This design was run with modified .lib files in place of the original ASAP7 PDK's. Gate delays, capacitances and power were changed (see the excerpt below), so these are not the results of the original ASAP7. The PDK's .lef, .gds and wire RC files are unchanged.

--- src/rtl/exe_muldiv_unit.sv ---
// Iterative RV32M multiply/divide unit sitting behind the ID/EX register.
// A start in IDLE captures op, rd and operand magnitudes. 32 CALC iterations
// follow (shift-add multiply or restoring divide). One FIN cycle applies the
// sign fix-up and the special cases, then registers the result with a
// one-cycle done pulse. Latency is a fixed 34 cycles from start to done.
//
// Ports:
//   clk, rst             clock, asynchronous active-high reset
//   start_i              EXE holds an M-extension instruction
//   op_i                 funct3: MUL MULH MULHSU MULHU DIV DIVU REM REMU
//   rs1_i, rs2_i         operands A and B
//   rd_i                 destination register of the instruction
//   flush_i              synchronous abort of the in-flight operation
//   busy_o               operation in progress
//   stall_o              hold PC, IF/ID and ID/EX (combinational)
//   done_o               one-cycle pulse, result_o/rd_o valid
//   result_o, rd_o       registered result and destination
module exe_muldiv_unit #(
  parameter int unsigned XLEN = 32
) (
  input  logic            clk,
  input  logic            rst,
  input  logic            start_i,
  input  logic [2:0]      op_i,
  input  logic [XLEN-1:0] rs1_i,
  input  logic [XLEN-1:0] rs2_i,
  input  logic [4:0]      rd_i,
  input  logic            flush_i,
  output logic            busy_o,
  output logic            stall_o,
  output logic            done_o,
  output logic [XLEN-1:0] result_o,
  output logic [4:0]      rd_o
);

  localparam int unsigned CntW = $clog2(XLEN);

  localparam logic [2:0] OpMul    = 3'b000;
  localparam logic [2:0] OpMulh   = 3'b001;
  localparam logic [2:0] OpMulhsu = 3'b010;
  localparam logic [2:0] OpMulhu  = 3'b011;
  localparam logic [2:0] OpDiv    = 3'b100;
  localparam logic [2:0] OpDivu   = 3'b101;
  localparam logic [2:0] OpRem    = 3'b110;
  localparam logic [2:0] OpRemu   = 3'b111;

  localparam logic [XLEN-1:0] MinNeg = {1'b1, {(XLEN-1){1'b0}}};

  typedef enum logic [1:0] {StIdle, StCalc, StFin} state_e;

  state_e              state_q, state_d;
  logic [2:0]          op_q, op_d;
  logic [4:0]          rd_q, rd_d;
  logic [4:0]          rd_out_q, rd_out_d;
  logic [XLEN-1:0]     result_q, result_d;
  logic                done_q, done_d;
  logic [CntW-1:0]     cnt_q, cnt_d;
  // a_q: multiplicand, or dividend shifting out / quotient shifting in.
  // b_q: multiplier shifting right, or divisor.
  logic [XLEN-1:0]     a_q, a_d;
  logic [XLEN-1:0]     b_q, b_d;
  logic [2*XLEN-1:0]   acc_q, acc_d;
  logic [XLEN-1:0]     rem_q, rem_d;
  logic [XLEN-1:0]     rs1_q, rs1_d;
  logic                neg_q, neg_d;       // negate product / quotient
  logic                neg_rem_q, neg_rem_d;
  logic                dz_q, dz_d;
  logic                ovf_q, ovf_d;

  // Operand sign handling at capture time
  logic            sgn_a, sgn_b;
  logic [XLEN-1:0] mag_a, mag_b;

  always_comb begin
    sgn_a = rs1_i[XLEN-1] & (op_i == OpMulh || op_i == OpMulhsu ||
                             op_i == OpDiv  || op_i == OpRem);
    sgn_b = rs2_i[XLEN-1] & (op_i == OpMulh || op_i == OpDiv || op_i == OpRem);
    mag_a = sgn_a ? (~rs1_i + 1'b1) : rs1_i;
    mag_b = sgn_b ? (~rs2_i + 1'b1) : rs2_i;
  end

  // One iteration of each algorithm
  logic [XLEN:0]     mul_sum;
  logic [XLEN:0]     rem_sh;
  logic [XLEN:0]     div_diff;
  logic              div_ge;

  always_comb begin
    mul_sum  = {1'b0, acc_q[2*XLEN-1:XLEN]} + (b_q[0] ? {1'b0, a_q} : '0);
    rem_sh   = {rem_q, a_q[XLEN-1]};
    // rem_q < divisor, so a set top bit of the difference means "does not fit"
    div_diff = rem_sh - {1'b0, b_q};
    div_ge   = ~div_diff[XLEN];
  end

  // Sign fix-up and result select for FIN
  logic [2*XLEN-1:0] prod;
  logic [XLEN-1:0]   quot;
  logic [XLEN-1:0]   remd;
  logic [XLEN-1:0]   fin_res;

  always_comb begin
    prod = neg_q ? (~acc_q + 1'b1) : acc_q;
    quot = neg_q ? (~a_q + 1'b1) : a_q;
    remd = neg_rem_q ? (~rem_q + 1'b1) : rem_q;
    unique case (op_q)
      OpMul:                     fin_res = prod[XLEN-1:0];
      OpMulh, OpMulhsu, OpMulhu: fin_res = prod[2*XLEN-1:XLEN];
      OpDiv:                     fin_res = dz_q ? '1 : (ovf_q ? MinNeg : quot);
      OpDivu:                    fin_res = dz_q ? '1 : a_q;
      OpRem:                     fin_res = dz_q ? rs1_q : (ovf_q ? '0 : remd);
      OpRemu:                    fin_res = dz_q ? rs1_q : rem_q;
      default:                   fin_res = '0;
    endcase
  end

  always_comb begin
    state_d   = state_q;
    op_d      = op_q;
    rd_d      = rd_q;
    rd_out_d  = rd_out_q;
    result_d  = result_q;
    done_d    = 1'b0;
    cnt_d     = cnt_q;
    a_d       = a_q;
    b_d       = b_q;
    acc_d     = acc_q;
    rem_d     = rem_q;
    rs1_d     = rs1_q;
    neg_d     = neg_q;
    neg_rem_d = neg_rem_q;
    dz_d      = dz_q;
    ovf_d     = ovf_q;

    unique case (state_q)
      StIdle: begin
        // done_q guard: the finished instruction still sits in ID/EX
        if (start_i && !done_q && !flush_i) begin
          op_d      = op_i;
          rd_d      = rd_i;
          rs1_d     = rs1_i;
          a_d       = mag_a;
          b_d       = mag_b;
          neg_d     = sgn_a ^ sgn_b;
          neg_rem_d = sgn_a;
          dz_d      = (rs2_i == '0);
          ovf_d     = (rs1_i == MinNeg) && (rs2_i == '1);
          acc_d     = '0;
          rem_d     = '0;
          cnt_d     = CntW'(XLEN - 1);
          state_d   = StCalc;
        end
      end
      StCalc: begin
        if (flush_i) begin
          state_d = StIdle;
        end else begin
          if (op_q[2]) begin
            rem_d = div_ge ? div_diff[XLEN-1:0] : rem_sh[XLEN-1:0];
            a_d   = {a_q[XLEN-2:0], div_ge};
          end else begin
            acc_d = {mul_sum, acc_q[XLEN-1:1]};
            b_d   = {1'b0, b_q[XLEN-1:1]};
          end
          if (cnt_q == '0) begin
            state_d = StFin;
          end else begin
            cnt_d = cnt_q - 1'b1;
          end
        end
      end
      StFin: begin
        state_d = StIdle;
        if (!flush_i) begin
          result_d = fin_res;
          rd_out_d = rd_q;
          done_d   = 1'b1;
        end
      end
      default: state_d = StIdle;
    endcase
  end

  always_ff @(posedge clk or posedge rst) begin
    if (rst) begin
      state_q   <= StIdle;
      op_q      <= '0;
      rd_q      <= '0;
      rd_out_q  <= '0;
      result_q  <= '0;
      done_q    <= 1'b0;
      cnt_q     <= '0;
      a_q       <= '0;
      b_q       <= '0;
      acc_q     <= '0;
      rem_q     <= '0;
      rs1_q     <= '0;
      neg_q     <= 1'b0;
      neg_rem_q <= 1'b0;
      dz_q      <= 1'b0;
      ovf_q     <= 1'b0;
    end else begin
      state_q   <= state_d;
      op_q      <= op_d;
      rd_q      <= rd_d;
      rd_out_q  <= rd_out_d;
      result_q  <= result_d;
      done_q    <= done_d;
      cnt_q     <= cnt_d;
      a_q       <= a_d;
      b_q       <= b_d;
      acc_q     <= acc_d;
      rem_q     <= rem_d;
      rs1_q     <= rs1_d;
      neg_q     <= neg_d;
      neg_rem_q <= neg_rem_d;
      dz_q      <= dz_d;
      ovf_q     <= ovf_d;
    end
  end

  assign busy_o   = (state_q != StIdle);
  assign stall_o  = busy_o | (start_i & ~done_q & (state_q == StIdle));
  assign done_o   = done_q;
  assign result_o = result_q;
  assign rd_o     = rd_out_q;

endmodule
--- config.mk ---
export PLATFORM = asap7
export DESIGN_NAME = exe_muldiv_unit
export DESIGN_NICKNAME = d
export VERILOG_FILES = /design/src/rtl/exe_muldiv_unit.sv
export SDC_FILE = /design/constraint.sdc
export NUM_CORES = 1
export LEC_CHECK = 0
export BC_NLDM_LIB_FILES = /design/modified/asap7sc7p5t_AO_RVT_FF_nldm_211120.lib /design/modified/asap7sc7p5t_INVBUF_RVT_FF_nldm_220122.lib /design/modified/asap7sc7p5t_OA_RVT_FF_nldm_211120.lib /design/modified/asap7sc7p5t_SIMPLE_RVT_FF_nldm_211120.lib /design/modified/asap7sc7p5t_SEQ_RVT_FF_nldm_220123.lib
export BUFFER_PORTS_ARGS = -buffer_cell BUFx4_ASAP7_75t_R
export CELL_PAD_IN_SITES_DETAIL_PLACEMENT = 1
export CELL_PAD_IN_SITES_GLOBAL_PLACEMENT = 2
export CORE_MARGIN = 0.75
export CORE_UTILIZATION = 42
export CORNER = BC
export CTS_CLUSTER_DIAMETER = 10
export DETAILED_ROUTE_END_ITERATION = 16
export GPL_ROUTABILITY_DRIVEN = 1
export PLACE_DENSITY_LB_ADDON = 0.1
export SKIP_LAST_GASP = 1
export SLEW_MARGIN = 15
export SYNTH_ARGS = -nofsm -noshare
export SYNTH_HDL_FRONTEND = slang
export SYNTH_SLANG_ARGS = --single-unit
--- constraint.sdc ---
# times in ps, capacitances in fF
create_clock -name clk -period 1040 [get_ports clk]
set_input_delay 312 -clock clk [delete_from_list [all_inputs] [get_ports clk]]
set_output_delay 312 -clock clk [all_outputs]
set_load 1 [all_outputs]
--- asap7_excerpts/config.mk ---
# Some lines of asap7/config.mk
# A value set with ?= is a default, which the design's own settings replace.
export DONT_USE_CELLS          = *x1p*_ASAP7* *xp*_ASAP7*
export DONT_USE_CELLS          += SDF* ICG*
export MIN_ROUTING_LAYER       ?= M2
export MIN_CLK_ROUTING_LAYER   ?= M4
export MAX_ROUTING_LAYER       ?= M7
--- asap7_excerpts/tech.lef ---
# Some lines of asap7/lef/asap7_tech_1x_201209.lef
LAYER M1
  TYPE ROUTING ;
  DIRECTION VERTICAL ;
  PITCH 0.036 ;
  WIDTH 0.018 ;
END M1
LAYER M2
  TYPE ROUTING ;
  DIRECTION HORIZONTAL ;
  WIDTH 0.018 ;
  PITCH 0.045 0.036 ;
END M2
LAYER M3
  TYPE ROUTING ;
  DIRECTION VERTICAL ;
  PITCH 0.036 ;
  WIDTH 0.018 ;
END M3
LAYER M4
  TYPE ROUTING ;
  DIRECTION HORIZONTAL ;
  PITCH 0.048 ;
  WIDTH 0.024 ;
END M4
LAYER M5
  TYPE ROUTING ;
  DIRECTION VERTICAL ;
  PITCH 0.048 ;
  WIDTH 0.024 ;
END M5
LAYER M6
  TYPE ROUTING ;
  DIRECTION HORIZONTAL ;
  PITCH 0.064 ;
  WIDTH 0.032 ;
END M6
LAYER M7
  TYPE ROUTING ;
  DIRECTION VERTICAL ;
  PITCH 0.064 ;
  WIDTH 0.032 ;
  TYPE ROUTING ;
  DIRECTION VERTICAL ;
END M7
# Some lines of asap7/lef/asap7sc7p5t_28_R_1x_220121a.lef
SITE asap7sc7p5t
  CLASS CORE ;
  SIZE 0.054 BY 0.270 ;
END asap7sc7p5t
--- asap7_excerpts/setRC.tcl ---
# Some lines of asap7/setRC.tcl
# kohm/um and fF/um, for estimates until the routed wires are extracted.
set_layer_rc -layer M2 -resistance 4.62311E-02 -capacitance 1.84542E-01
set_layer_rc -layer M3 -resistance 3.63251E-02 -capacitance 1.53955E-01
set_layer_rc -layer M4 -resistance 2.03083E-02 -capacitance 1.89434E-01
set_layer_rc -layer M5 -resistance 1.93005E-02 -capacitance 1.71593E-01
set_layer_rc -layer M6 -resistance 1.18619E-02 -capacitance 1.76146E-01
set_layer_rc -layer M7 -resistance 1.25311E-02 -capacitance 1.47030E-01
set_wire_rc -signal -resistance 3.23151E-02 -capacitance 1.73323E-01
set_wire_rc -clock -resistance 5.13971E-02 -capacitance 1.44549E-01
--- asap7_excerpts/modified/cells.lib ---
/* modified .lib: these are not the original PDK's values */
/* An excerpt, not the whole library; the values are the modified ones that the flow read. Cells:
   for some kinds of gate, the type with the most instances after synthesis. It also covers part of
   the worst setup path after synthesis. Delay tables are given for some arcs of that path, cut to
   the rows and columns near its slews and loads. Where several tables fit an arc's edges, the
   slowest sets its delay; tables that set no delay on this path are left out. The other tables are
   samples, cut to their first index points. All files have the units and conditions of the first.
   Everything else is left out. */
/* /design/modified/asap7sc7p5t_AO_RVT_FF_nldm_211120.lib (modified) */
library (asap7sc7p5t_AO_RVT_FF_nldm_211120) {
  delay_model : table_lookup;
  capacitive_load_unit (1,ff);
  leakage_power_unit : "1pW";
  time_unit : "1ps";
  voltage_unit : "1V";
  nom_voltage : 0.77;
  lu_table_template (delay_template_7x7_x1) {
    variable_1 : input_net_transition;
    variable_2 : total_output_net_capacitance;
  }
  power_lut_template (power_template_7x7_x1) {
    variable_1 : input_transition_time;
    variable_2 : total_output_net_capacitance;
  }
  cell (AO21x1_ASAP7_75t_R) {
    area : 0.08748;
    leakage_power () {
      value : 112.361;
    }
    pin (Y) {
      direction : output;
      function : "(A1 * A2) + (B)";
      max_capacitance : 46.08;
      internal_power () {
        related_pin : "B";
        when : "(!A1 * !A2)";
        rise_power (power_template_7x7_x1) {
          index_1 ("5, 10, 20");
          index_2 ("0.72, 1.44, 2.88");
          values ( \
            "0.184353, 0.193026, 0.200547", \
            "0.175501, 0.182638, 0.190423", \
            "0.170318, 0.176787, 0.185009" \
          );
        }
      }
    }
    pin (A1) {
      direction : input;
      capacitance : 0.533207;
    }
    pin (A2) {
      direction : input;
      capacitance : 0.545389;
    }
    pin (B) {
      direction : input;
      capacitance : 0.545638;
    }
  }
  cell (AOI21x1_ASAP7_75t_R) {
    area : 0.11664;
    pin (Y) {
      direction : output;
      function : "(!A1 * !B) + (!A2 * !B)";
      max_capacitance : 23.04;
      timing () {
        related_pin : "B";
        timing_sense : negative_unate;
        timing_type : combinational;
        when : "(A1 * !A2)";
        cell_rise (delay_template_7x7_x1) {
          index_1 ("10, 20");
          index_2 ("0.36, 0.72, 1.44");
          values ( \
            "6.92303, 7.77835, 9.42784", \
            "8.70053, 9.8421, 11.915" \
          );
        }
      }
    }
    pin (A1) {
      direction : input;
      capacitance : 1.06622;
    }
    pin (A2) {
      direction : input;
      capacitance : 0.937202;
    }
    pin (B) {
      direction : input;
      capacitance : 1.06779;
    }
  }
}
/* /design/modified/asap7sc7p5t_INVBUF_RVT_FF_nldm_220122.lib (modified) */
library (asap7sc7p5t_INVBUF_RVT_FF_nldm_211120) {
  lu_table_template (delay_template_7x7_x1) {
    variable_1 : input_net_transition;
    variable_2 : total_output_net_capacitance;
  }
  cell (BUFx2_ASAP7_75t_R) {
    area : 0.0729;
    leakage_power () {
      value : 150.473;
    }
    pin (Y) {
      direction : output;
      function : "A";
      max_capacitance : 92.16;
      timing () {
        related_pin : "A";
        timing_sense : positive_unate;
        timing_type : combinational;
        cell_rise (delay_template_7x7_x1) {
          index_1 ("5, 10, 20");
          index_2 ("1.44, 2.88, 5.76");
          values ( \
            "17.8379, 21.0527, 26.7532", \
            "19.9812, 23.1878, 28.8918", \
            "23.7797, 26.9663, 32.6558" \
          );
        }
      }
    }
    pin (A) {
      direction : input;
      capacitance : 0.646287;
    }
  }
  cell (INVx1_ASAP7_75t_R) {
    area : 0.04374;
    leakage_power () {
      value : 39.1394;
    }
    pin (Y) {
      direction : output;
      function : "!A";
      max_capacitance : 46.08;
      timing () {
        related_pin : "A";
        timing_sense : negative_unate;
        timing_type : combinational;
        cell_rise (delay_template_7x7_x1) {
          index_1 ("5, 10, 20");
          index_2 ("0.72, 1.44, 2.88");
          values ( \
            "7.25876, 10.0188, 15.4234", \
            "9.32443, 12.3691, 17.7494", \
            "12.2477, 16.292, 22.6648" \
          );
        }
      }
    }
    pin (A) {
      direction : input;
      capacitance : 0.813622;
    }
  }
}
/* /design/modified/asap7sc7p5t_OA_RVT_FF_nldm_211120.lib (modified) */
library (asap7sc7p5t_OA_RVT_FF_nldm_211120) {
  lu_table_template (delay_template_7x7_x1) {
    variable_1 : input_net_transition;
    variable_2 : total_output_net_capacitance;
  }
  cell (OA211x2_ASAP7_75t_R) {
    area : 0.11664;
    pin (Y) {
      direction : output;
      function : "(A1 * B * C) + (A2 * B * C)";
      max_capacitance : 92.16;
      timing () {
        related_pin : "A2";
        timing_sense : positive_unate;
        timing_type : combinational;
        cell_fall (delay_template_7x7_x1) {
          index_1 ("10, 20, 40");
          index_2 ("1.44, 2.88");
          values ( \
            "32.9805, 36.881", \
            "37.2634, 41.1643", \
            "45.1567, 49.0258" \
          );
        }
      }
    }
    pin (A1) {
      direction : input;
      capacitance : 0.665634;
    }
    pin (A2) {
      direction : input;
      capacitance : 0.701615;
    }
    pin (B) {
      direction : input;
      capacitance : 0.537531;
    }
    pin (C) {
      direction : input;
      capacitance : 0.550131;
    }
  }
  cell (OA21x2_ASAP7_75t_R) {
    area : 0.10206;
    leakage_power () {
      value : 177.589;
    }
    pin (Y) {
      direction : output;
      function : "(A1 * B) + (A2 * B)";
      max_capacitance : 92.16;
      timing () {
        related_pin : "A2";
        timing_sense : positive_unate;
        timing_type : combinational;
        cell_fall (delay_template_7x7_x1) {
          index_1 ("10, 20, 40");
          index_2 ("1.44, 2.88");
          values ( \
            "25.6031, 29.0107", \
            "29.8029, 33.227", \
            "36.3696, 39.9364" \
          );
        }
      }
    }
    pin (A1) {
      direction : input;
      capacitance : 0.760579;
    }
    pin (A2) {
      direction : input;
      capacitance : 0.797643;
    }
    pin (B) {
      direction : input;
      capacitance : 0.782675;
    }
  }
}
/* /design/modified/asap7sc7p5t_SIMPLE_RVT_FF_nldm_211120.lib (modified) */
library (asap7sc7p5t_SIMPLE_RVT_FF_nldm_250407) {
  lu_table_template (delay_template_7x7) {
    variable_1 : input_net_transition;
    variable_2 : total_output_net_capacitance;
  }
  power_lut_template (power_template_7x7) {
    variable_1 : input_transition_time;
    variable_2 : total_output_net_capacitance;
  }
  cell (AND2x2_ASAP7_75t_R) {
    area : 0.08748;
    cell_leakage_power : 151.707;
    leakage_power () {
      value : 151.707;
    }
    pin (Y) {
      direction : output;
      function : "(A * B)";
      max_capacitance : 92.16;
      timing () {
        related_pin : "A";
        timing_sense : positive_unate;
        timing_type : combinational;
        cell_rise (delay_template_7x7) {
          index_1 ("5, 10, 20");
          index_2 ("1.44, 2.88, 5.76");
          values ( \
            "12.4608, 14.5945, 18.2751", \
            "13.2926, 15.4242, 19.0999", \
            "14.7769, 16.9198, 20.6065" \
          );
        }
      }
    }
    pin (A) {
      direction : input;
      capacitance : 0.565527;
    }
    pin (B) {
      direction : input;
      capacitance : 0.577011;
    }
  }
  cell (MAJx2_ASAP7_75t_R) {
    area : 0.13122;
    cell_leakage_power : 174.746;
    leakage_power () {
      value : 174.746;
    }
    pin (Y) {
      direction : output;
      function : "(A * B) + (A * C) + (B * C)";
      max_capacitance : 92.16;
      timing () {
        related_pin : "A";
        timing_sense : positive_unate;
        timing_type : combinational;
        cell_rise (delay_template_7x7) {
          index_1 ("5, 10");
          index_2 ("1.44, 2.88");
          values ( \
            "19.5926, 22.6238", \
            "21.2954, 24.322" \
          );
        }
      }
    }
    pin (A) {
      direction : input;
      capacitance : 0.686493;
    }
    pin (B) {
      direction : input;
      capacitance : 1.30073;
    }
    pin (C) {
      direction : input;
      capacitance : 1.12014;
    }
  }
  cell (NAND2x1_ASAP7_75t_R) {
    area : 0.08748;
    cell_leakage_power : 109.534;
    leakage_power () {
      value : 109.534;
    }
    pin (Y) {
      direction : output;
      function : "(!A) + (!B)";
      max_capacitance : 46.08;
      timing () {
        related_pin : "A";
        timing_sense : negative_unate;
        timing_type : combinational;
        cell_rise (delay_template_7x7) {
          index_1 ("5, 10");
          index_2 ("0.72, 1.44, 2.88");
          values ( \
            "9.15083, 11.5135, 16.1062", \
            "11.0849, 13.4617, 18.0856" \
          );
        }
      }
    }
    pin (A) {
      direction : input;
      capacitance : 1.32715;
    }
    pin (B) {
      direction : input;
      capacitance : 1.32908;
    }
  }
  cell (NOR2x1_ASAP7_75t_R) {
    area : 0.08748;
    cell_leakage_power : 61.9284;
    leakage_power () {
      value : 61.9284;
    }
    pin (Y) {
      direction : output;
      function : "(!A * !B)";
      max_capacitance : 46.08;
      timing () {
        related_pin : "A";
        timing_sense : negative_unate;
        timing_type : combinational;
        cell_rise (delay_template_7x7) {
          index_1 ("5, 10");
          index_2 ("0.72, 1.44");
          values ( \
            "8.03138, 10.2675", \
            "9.47399, 11.7814" \
          );
        }
      }
    }
    pin (A) {
      direction : input;
      capacitance : 1.11123;
    }
    pin (B) {
      direction : input;
      capacitance : 1.12627;
    }
  }
  cell (OR3x1_ASAP7_75t_R) {
    area : 0.08748;
    cell_leakage_power : 96.1048;
    leakage_power () {
      value : 96.1048;
    }
    pin (Y) {
      direction : output;
      function : "(A) + (B) + (C)";
      max_capacitance : 46.08;
      timing () {
        related_pin : "C";
        timing_sense : positive_unate;
        timing_type : combinational;
        cell_fall (delay_template_7x7) {
          index_1 ("20, 40");
          index_2 ("1.44, 2.88, 5.76");
          values ( \
            "34.3475, 40.2266, 50.4288", \
            "37.9844, 44.0332, 54.3796" \
          );
        }
      }
    }
    pin (A) {
      direction : input;
      capacitance : 0.607936;
    }
    pin (B) {
      direction : input;
      capacitance : 0.570264;
    }
    pin (C) {
      direction : input;
      capacitance : 0.601029;
    }
  }
  cell (OR4x1_ASAP7_75t_R) {
    area : 0.10206;
    pin (Y) {
      direction : output;
      function : "(A) + (B) + (C) + (D)";
      max_capacitance : 46.08;
      timing () {
        related_pin : "D";
        timing_sense : positive_unate;
        timing_type : combinational;
        cell_fall (delay_template_7x7) {
          index_1 ("5, 10, 20, 40");
          index_2 ("1.44, 2.88, 5.76");
          values ( \
            "39.13, 45.6257, 56.5603", \
            "40.2242, 46.713, 57.6466", \
            "42.3137, 48.8022, 59.7159", \
            "45.6779, 52.2599, 63.2668" \
          );
        }
      }
    }
    pin (A) {
      direction : input;
      capacitance : 0.610945;
    }
    pin (B) {
      direction : input;
      capacitance : 0.57069;
    }
    pin (C) {
      direction : input;
      capacitance : 0.569471;
    }
    pin (D) {
      direction : input;
      capacitance : 0.586312;
    }
  }
  cell (OR5x1_ASAP7_75t_R) {
    area : 0.11664;
    pin (Y) {
      direction : output;
      function : "(A) + (B) + (C) + (D) + (E)";
      max_capacitance : 46.08;
      timing () {
        related_pin : "D";
        timing_sense : positive_unate;
        timing_type : combinational;
        cell_fall (delay_template_7x7) {
          index_1 ("20, 40");
          index_2 ("1.44, 2.88, 5.76, 11.52");
          values ( \
            "50.7545, 57.8489, 69.5861, 89.907", \
            "54.6445, 61.7782, 73.5261, 93.8737" \
          );
        }
      }
    }
    pin (A) {
      direction : input;
      capacitance : 0.527626;
    }
    pin (B) {
      direction : input;
      capacitance : 0.485905;
    }
    pin (C) {
      direction : input;
      capacitance : 0.484041;
    }
    pin (D) {
      direction : input;
      capacitance : 0.484418;
    }
    pin (E) {
      direction : input;
      capacitance : 0.522334;
    }
  }
  cell (TIEHIx1_ASAP7_75t_R) {
    area : 0.04374;
    cell_leakage_power : 1.75564;
    leakage_power () {
      value : 1.75564;
    }
    pin (H) {
      direction : output;
      function : "1";
    }
  }
  cell (XNOR2x1_ASAP7_75t_R) {
    area : 0.17496;
    pin (Y) {
      direction : output;
      function : "(A * B) + (!A * !B)";
      max_capacitance : 46.08;
      timing () {
        related_pin : "B";
        timing_sense : positive_unate;
        timing_type : combinational;
        when : "A";
        cell_fall (delay_template_7x7) {
          index_1 ("5, 10, 20, 40");
          index_2 ("0.72, 1.44");
          values ( \
            "17.0219, 19.3395", \
            "19.2543, 21.5601", \
            "23.2004, 25.5057", \
            "28.8589, 31.2354" \
          );
        }
      }
    }
    pin (A) {
      direction : input;
      capacitance : 1.73166;
    }
    pin (B) {
      direction : input;
      capacitance : 1.75022;
    }
  }
  cell (XNOR2x2_ASAP7_75t_R) {
    area : 0.16038;
    cell_leakage_power : 239.266;
    leakage_power () {
      value : 239.266;
    }
    pin (Y) {
      direction : output;
      function : "(A * B) + (!A * !B)";
      max_capacitance : 92.16;
      internal_power () {
        related_pin : "B";
        rise_power (power_template_7x7) {
          index_1 ("5, 10, 20");
          index_2 ("1.44, 2.88");
          values ( \
            "1.92189, 1.95222", \
            "1.90353, 1.93205", \
            "1.8924, 1.92149" \
          );
        }
      }
    }
    pin (A) {
      direction : input;
      capacitance : 1.11471;
    }
    pin (B) {
      direction : input;
      capacitance : 1.04477;
    }
  }
}
/* /design/modified/asap7sc7p5t_SEQ_RVT_FF_nldm_220123.lib (modified) */
library (asap7sc7p5t_SEQ_RVT_FF_nldm_220123) {
  lu_table_template (delay_template_7x7) {
    variable_1 : input_net_transition;
    variable_2 : total_output_net_capacitance;
  }
  power_lut_template (passive_power_template_7x1) {
    variable_1 : input_transition_time;
  }
  cell (DFFASRHQNx1_ASAP7_75t_R) {
    area : 0.37908;
    leakage_power () {
      value : 347.021;
    }
    pin (QN) {
      direction : output;
      function : "IQN";
      max_capacitance : 46.08;
      timing () {
        related_pin : "CLK";
        timing_sense : non_unate;
        timing_type : rising_edge;
        cell_rise (delay_template_7x7) {
          index_1 ("5, 10");
          index_2 ("0.72, 1.44, 2.88");
          values ( \
            "34.7273, 38.0473, 43.5271", \
            "36.1515, 39.4809, 44.9634" \
          );
        }
      }
    }
    pin (CLK) {
      direction : input;
      capacitance : 0.488057;
      internal_power () {
        when : "(!D * !RESETN * !SETN * !QN)";
        rise_power (passive_power_template_7x1) {
          index_1 ("5, 10, 20");
          values ( \
            "0.418125, 0.412075, 0.406215" \
          );
        }
      }
    }
    pin (D) {
      direction : input;
      capacitance : 0.604726;
    }
    pin (RESETN) {
      direction : input;
      capacitance : 0.778822;
    }
    pin (SETN) {
      direction : input;
      capacitance : 1.12953;
    }
    ff (IQN,IQNN) {
      clear : "!SETN";
      clocked_on : "CLK";
      next_state : "!D";
      preset : "!RESETN";
    }
  }
}
The following results are with the modified .lib, not the original.
Use of the excerpt's cells after synthesis.
Instances and area: AO21x1 (count 274, total area 23.970 um^2); XNOR2x2 (count 258, total area 41.378 um^2); DFFASRHQNx1 (count 249, total area 94.391 um^2); BUFx2 (count 241, total area 17.569 um^2); OA21x2 (count 187, total area 19.085 um^2); INVx1 (count 157, total area 6.867 um^2); OR3x1 (count 156, total area 13.647 um^2); AND2x2 (count 134, total area 11.722 um^2); NAND2x1 (count 123, total area 10.760 um^2); OA211x2 (count 94, total area 10.964 um^2); NOR2x1 (count 69, total area 6.036 um^2); AOI21x1 (count 64, total area 7.465 um^2); MAJx2 (count 36, total area 4.724 um^2); OR4x1 (count 29, total area 2.960 um^2); OR5x1 (count 8, total area 0.933 um^2); XNOR2x1 (count 1, total area 0.175 um^2); TIEHIx1 (count 1, total area 0.044 um^2); types not in the excerpt (25) (count 575, total area 67.782 um^2); all cells (count 2656, total area 340.472 um^2).

Worst setup path after synthesis, arc by arc. Ideal clock, no wire load.

Kind: input port to flip-flop. Input arrival: 312.0 ps.

Arc by arc: OR4x1 (pins D to Y, edges fall to fall, input transition 0.0 ps, load capacitance 2.73 fF, arc delay 43.9 ps, output arrival 355.9 ps); OR3x1 (pins C to Y, edges fall to fall, input transition 27.6 ps, load capacitance 2.73 fF, arc delay 41.0 ps, output arrival 396.9 ps); OR3x1 (pins C to Y, edges fall to fall, input transition 25.5 ps, load capacitance 3.25 fF, arc delay 42.6 ps, output arrival 439.5 ps); OR5x1 (pins D to Y, edges fall to fall, input transition 28.7 ps, load capacitance 3.75 fF, arc delay 63.1 ps, output arrival 502.6 ps); OR5x1 (pins D to Y, edges fall to fall, input transition 37.0 ps, load capacitance 1.63 fF, arc delay 55.0 ps, output arrival 557.6 ps); OR5x1 (pins E to Y, edges fall to fall, input transition 22.8 ps, load capacitance 3.32 fF, arc delay 60.4 ps, output arrival 618.0 ps); OR4x1 (pins D to Y, edges fall to fall, input transition 34.1 ps, load capacitance 3.46 fF, arc delay 53.4 ps, output arrival 671.4 ps); OA21x2 (pins A2 to Y, edges fall to fall, input transition 32.6 ps, load capacitance 1.75 fF, arc delay 34.7 ps, output arrival 706.1 ps); XNOR2x1 (pins B to Y, edges fall to fall, input transition 13.4 ps, load capacitance 0.70 fF, arc delay 20.5 ps, output arrival 726.6 ps); OA211x2 (pins A2 to Y, edges fall to fall, input transition 12.3 ps, load capacitance 1.07 fF, arc delay 33.0 ps, output arrival 759.6 ps); AOI21x1 (pins B to Y, edges fall to rise, input transition 14.5 ps, load capacitance 0.60 fF, arc delay 8.4 ps, output arrival 768.0 ps).

Data arrival time: 768.0 ps. Required time: 1025.8 ps. Path slack: 257.8 ps.

The following results are with the modified .lib, not the original.
==> qor.yml <==
drt-total-wl_um: 10800
power_leakage_uw: 0.357
cts_setup_buffers: 0
fin_ws_ps: 302
cp.arrival_ps: 827
grt_pass1_vias: 24200
drt_iter0_markers: 678
m3_length_um: 5300
syn_area_um2: 340
cts_hold_buf: 0
switching_power_uw: 1130
clock_path_buffers: 3
r2r_slack_ps: 433
vias_per_cell: 8.87
wl_m4_um: 914
yosysSeqAreaShare_pct: 27.7
switching_share_pct: 34.5
area_growth_pct: 8.71
yosys-top-cells-area: "DFFASRHQNx1 28%, XNOR2x2 12%, AO21x1 7.0%"
grt_max_degree: 90
cts_resized: 0
clk_latency_ps: 114
synthFlopType: "DFFASRHQNx1"
path_max_fanout: 6
drv_slew: 0
cts_root_buf: "BUFx8"
place.gp.congestion: 0.616
slew_headroom_pct: 2.51
dieArea_um2: 898
gr-total-overflow: 0
vias: 27600
drc: 0
fmax_mhz: 1360
ys_async_sr_fraction_pct: 100
ir_drop_v: 0.00318
fin_crit_sh_pct: 70.9
wl_per_cell_um: 3.46
grt_setup_unrepaired: "false"
yosysMostFrequentCell: "AO21x1"
diodes: 0
worstHoldPathType: "reg -> reg"
ys_warn_count: 1
grt_first_pass_wirelength_um: 15400
status: "finished, final reports clean"
start_util_pct: 42.2
ys_top_cells_by_count: "274 x AO21x1, 258 x XNOR2x2, 249 x DFFASRHQNx1"
preCtsSetupSlack_ps: 201
seqPwrFrac_pct: 22.1
cts_tree: "done"
final_layout_size_suffix_gt1_share_pct: 36.9
clk_pin_slew_worst_paths_ps: 17
layout.nets: 2904
power.internal_uw: 2140
power_frac_comb_pct: 57.9
drt-pass1-iter-count: 4
place_hpwl_um: 7980
synth_cell_types: 42
avgSynthCellArea_um2: 0.128
fin_tns_setup_ps: 0
critPathRequiredTime_ps: 1129
core_um2: 807
synth_top_area_share_pct: 27.7
synth-seq-cells: 249
num_rows: 105
crit_type: "in -> reg"
clkPwrFrac_pct: 20.0
wl_m2_um: 4340
setup_viol: 0
cts.sinks: 249
worstMarginPinSlew_ps: 312
startpoint_type: "input pin"
min_period_ps: 738
die_w_um: 30.0
end_kind: "register"
die_y_um: 30.0
maxCapViolCount: 0
htreeDepth: 1
cts_made_buffers: 26
numPortBuffers: 115
synth_top_area_cell: "DFFASRHQNx1"
io_pins: 116
hold_violations: 0
postRouteAntennaNets: 0
power_density_mw_per_mm2: 8840
synth_cells: 2656
skew_ps: 12.3
gr-usage-all-layers_pct: 14.0
## state kept, by name, summed over array words and instances (netlist names)
register   count
rd_q           5
result_o      32
a_q           32
done_o         1
op_q           3
state_q        2
neg_q          1
neg_rem_q      1
cnt_q          5
acc_q         64
b_q           32
dz_q           1
rs1_q         32
rem_q         32
rd_o           5
ovf_q          1
## power by group through the flow
stage                     sequential, µW  clock, µW  combinational, µW
after CTS                            721        659               1880
after floorplan                      573          0               1890
after global placement               730          0               1860
after detailed placement             731          0               1870
final                                724        654               1890
after global routing                 731        673               1940
## stage by stage
| step | cells | util [%] | hold WS (ps) | total power, µW | instance area (µm²) |
|---|---|---|---|---|---|
| floorplan | 2904 | - | 34.6 | 2470 | 351 |
| global placement | 3059 | 44.0 | 36.6 | 2590 | 355 |
| detailed placement | 3059 | 44.0 | 36.1 | 2600 | 355 |
| CTS | 3107 | 45.8 | 36.3 | 3260 | 369 |
| global route | 3109 | 45.9 | 37.8 | 3340 | 370 |
| finish | 3109 | 45.9 | 36.4 | 3270 | 370 |
## logic make-up after synthesis
kind of cell    synth area share, %
compound gates                 27.7
simple gates                   21.1
buf+inv                        7.29
xor+xnor                       14.7
flops                          27.7
fa+ha+maj                      1.51
other cells                  0.0128
## layout by cell type, fill, tap and decap left out, types with 76 or more instances in the layout
cell,instances
TIEHIx1,249
DFFASRHQNx1,249
AND4x1,76
AND2x2,134
OAI21x1,100
BUFx4,115
AND3x1,84
XNOR2x2,258
OR3x1,156
OA211x2,94
INVx1,154
OA21x2,187
AO21x1,274
NAND2x1,120
## area by class of cell
class / instances / area [µm²]
Clock inverter: 20 / 5.63
Tap cell: 263 / 7.67
Sequential cell: 249 / 94.4
Inverter: 159 / 7.04
Multi-Input combinational cell: 2003 / 221
Tie cell: 249 / 10.9
Clock buffer: 28 / 8.37
Fill cell: 5191 / 437
Timing Repair Buffer: 138 / 14.7
## critical path: stages
cell and delay [ps]:
BUFx4 28, OR4x1 46, OR3x1 43, OR3x1 46, OR5x1 68, OR5x1 59, OR5x1 64, OR4x1 56
OA21x2 36, XNOR2x1 22, OA211x2 34, AOI21x1 10
## final timing paths
path | depth (start not counted) | from | endpoint
setup / recovery | 12 | rs2_i[0] | b_q[28]$_DFFE_PP0P_
hold / removal | 1 | result_o[5]$_DFFE_PP0P_ | result_o[5]$_DFFE_PP0P_
setup reg to reg | 10 | state_q[0]$_DFFE_PP0P_ | acc_q[56]$_DFFE_PP0P_
hold reg to reg | 1 | result_o[5]$_DFFE_PP0P_ | result_o[5]$_DFFE_PP0P_
max in group asynchronous | 4 | rst | acc_q[37]$_DFFE_PP0P_
min in group asynchronous | 2 | rst | rem_q[23]$_DFFE_PP0P_
## routing by layer
metal  track usage, %  vias up  part of all wire [%]
M1                  -     9450                     -
M2               34.6    16300                    40
M3               28.9     1695                    49
M4               2.35      153                   8.5
M5               1.74        6                   1.6
M6                  0        6                     0
M7              0.254        -                  0.20
Power figures use the tool's default switching activity.
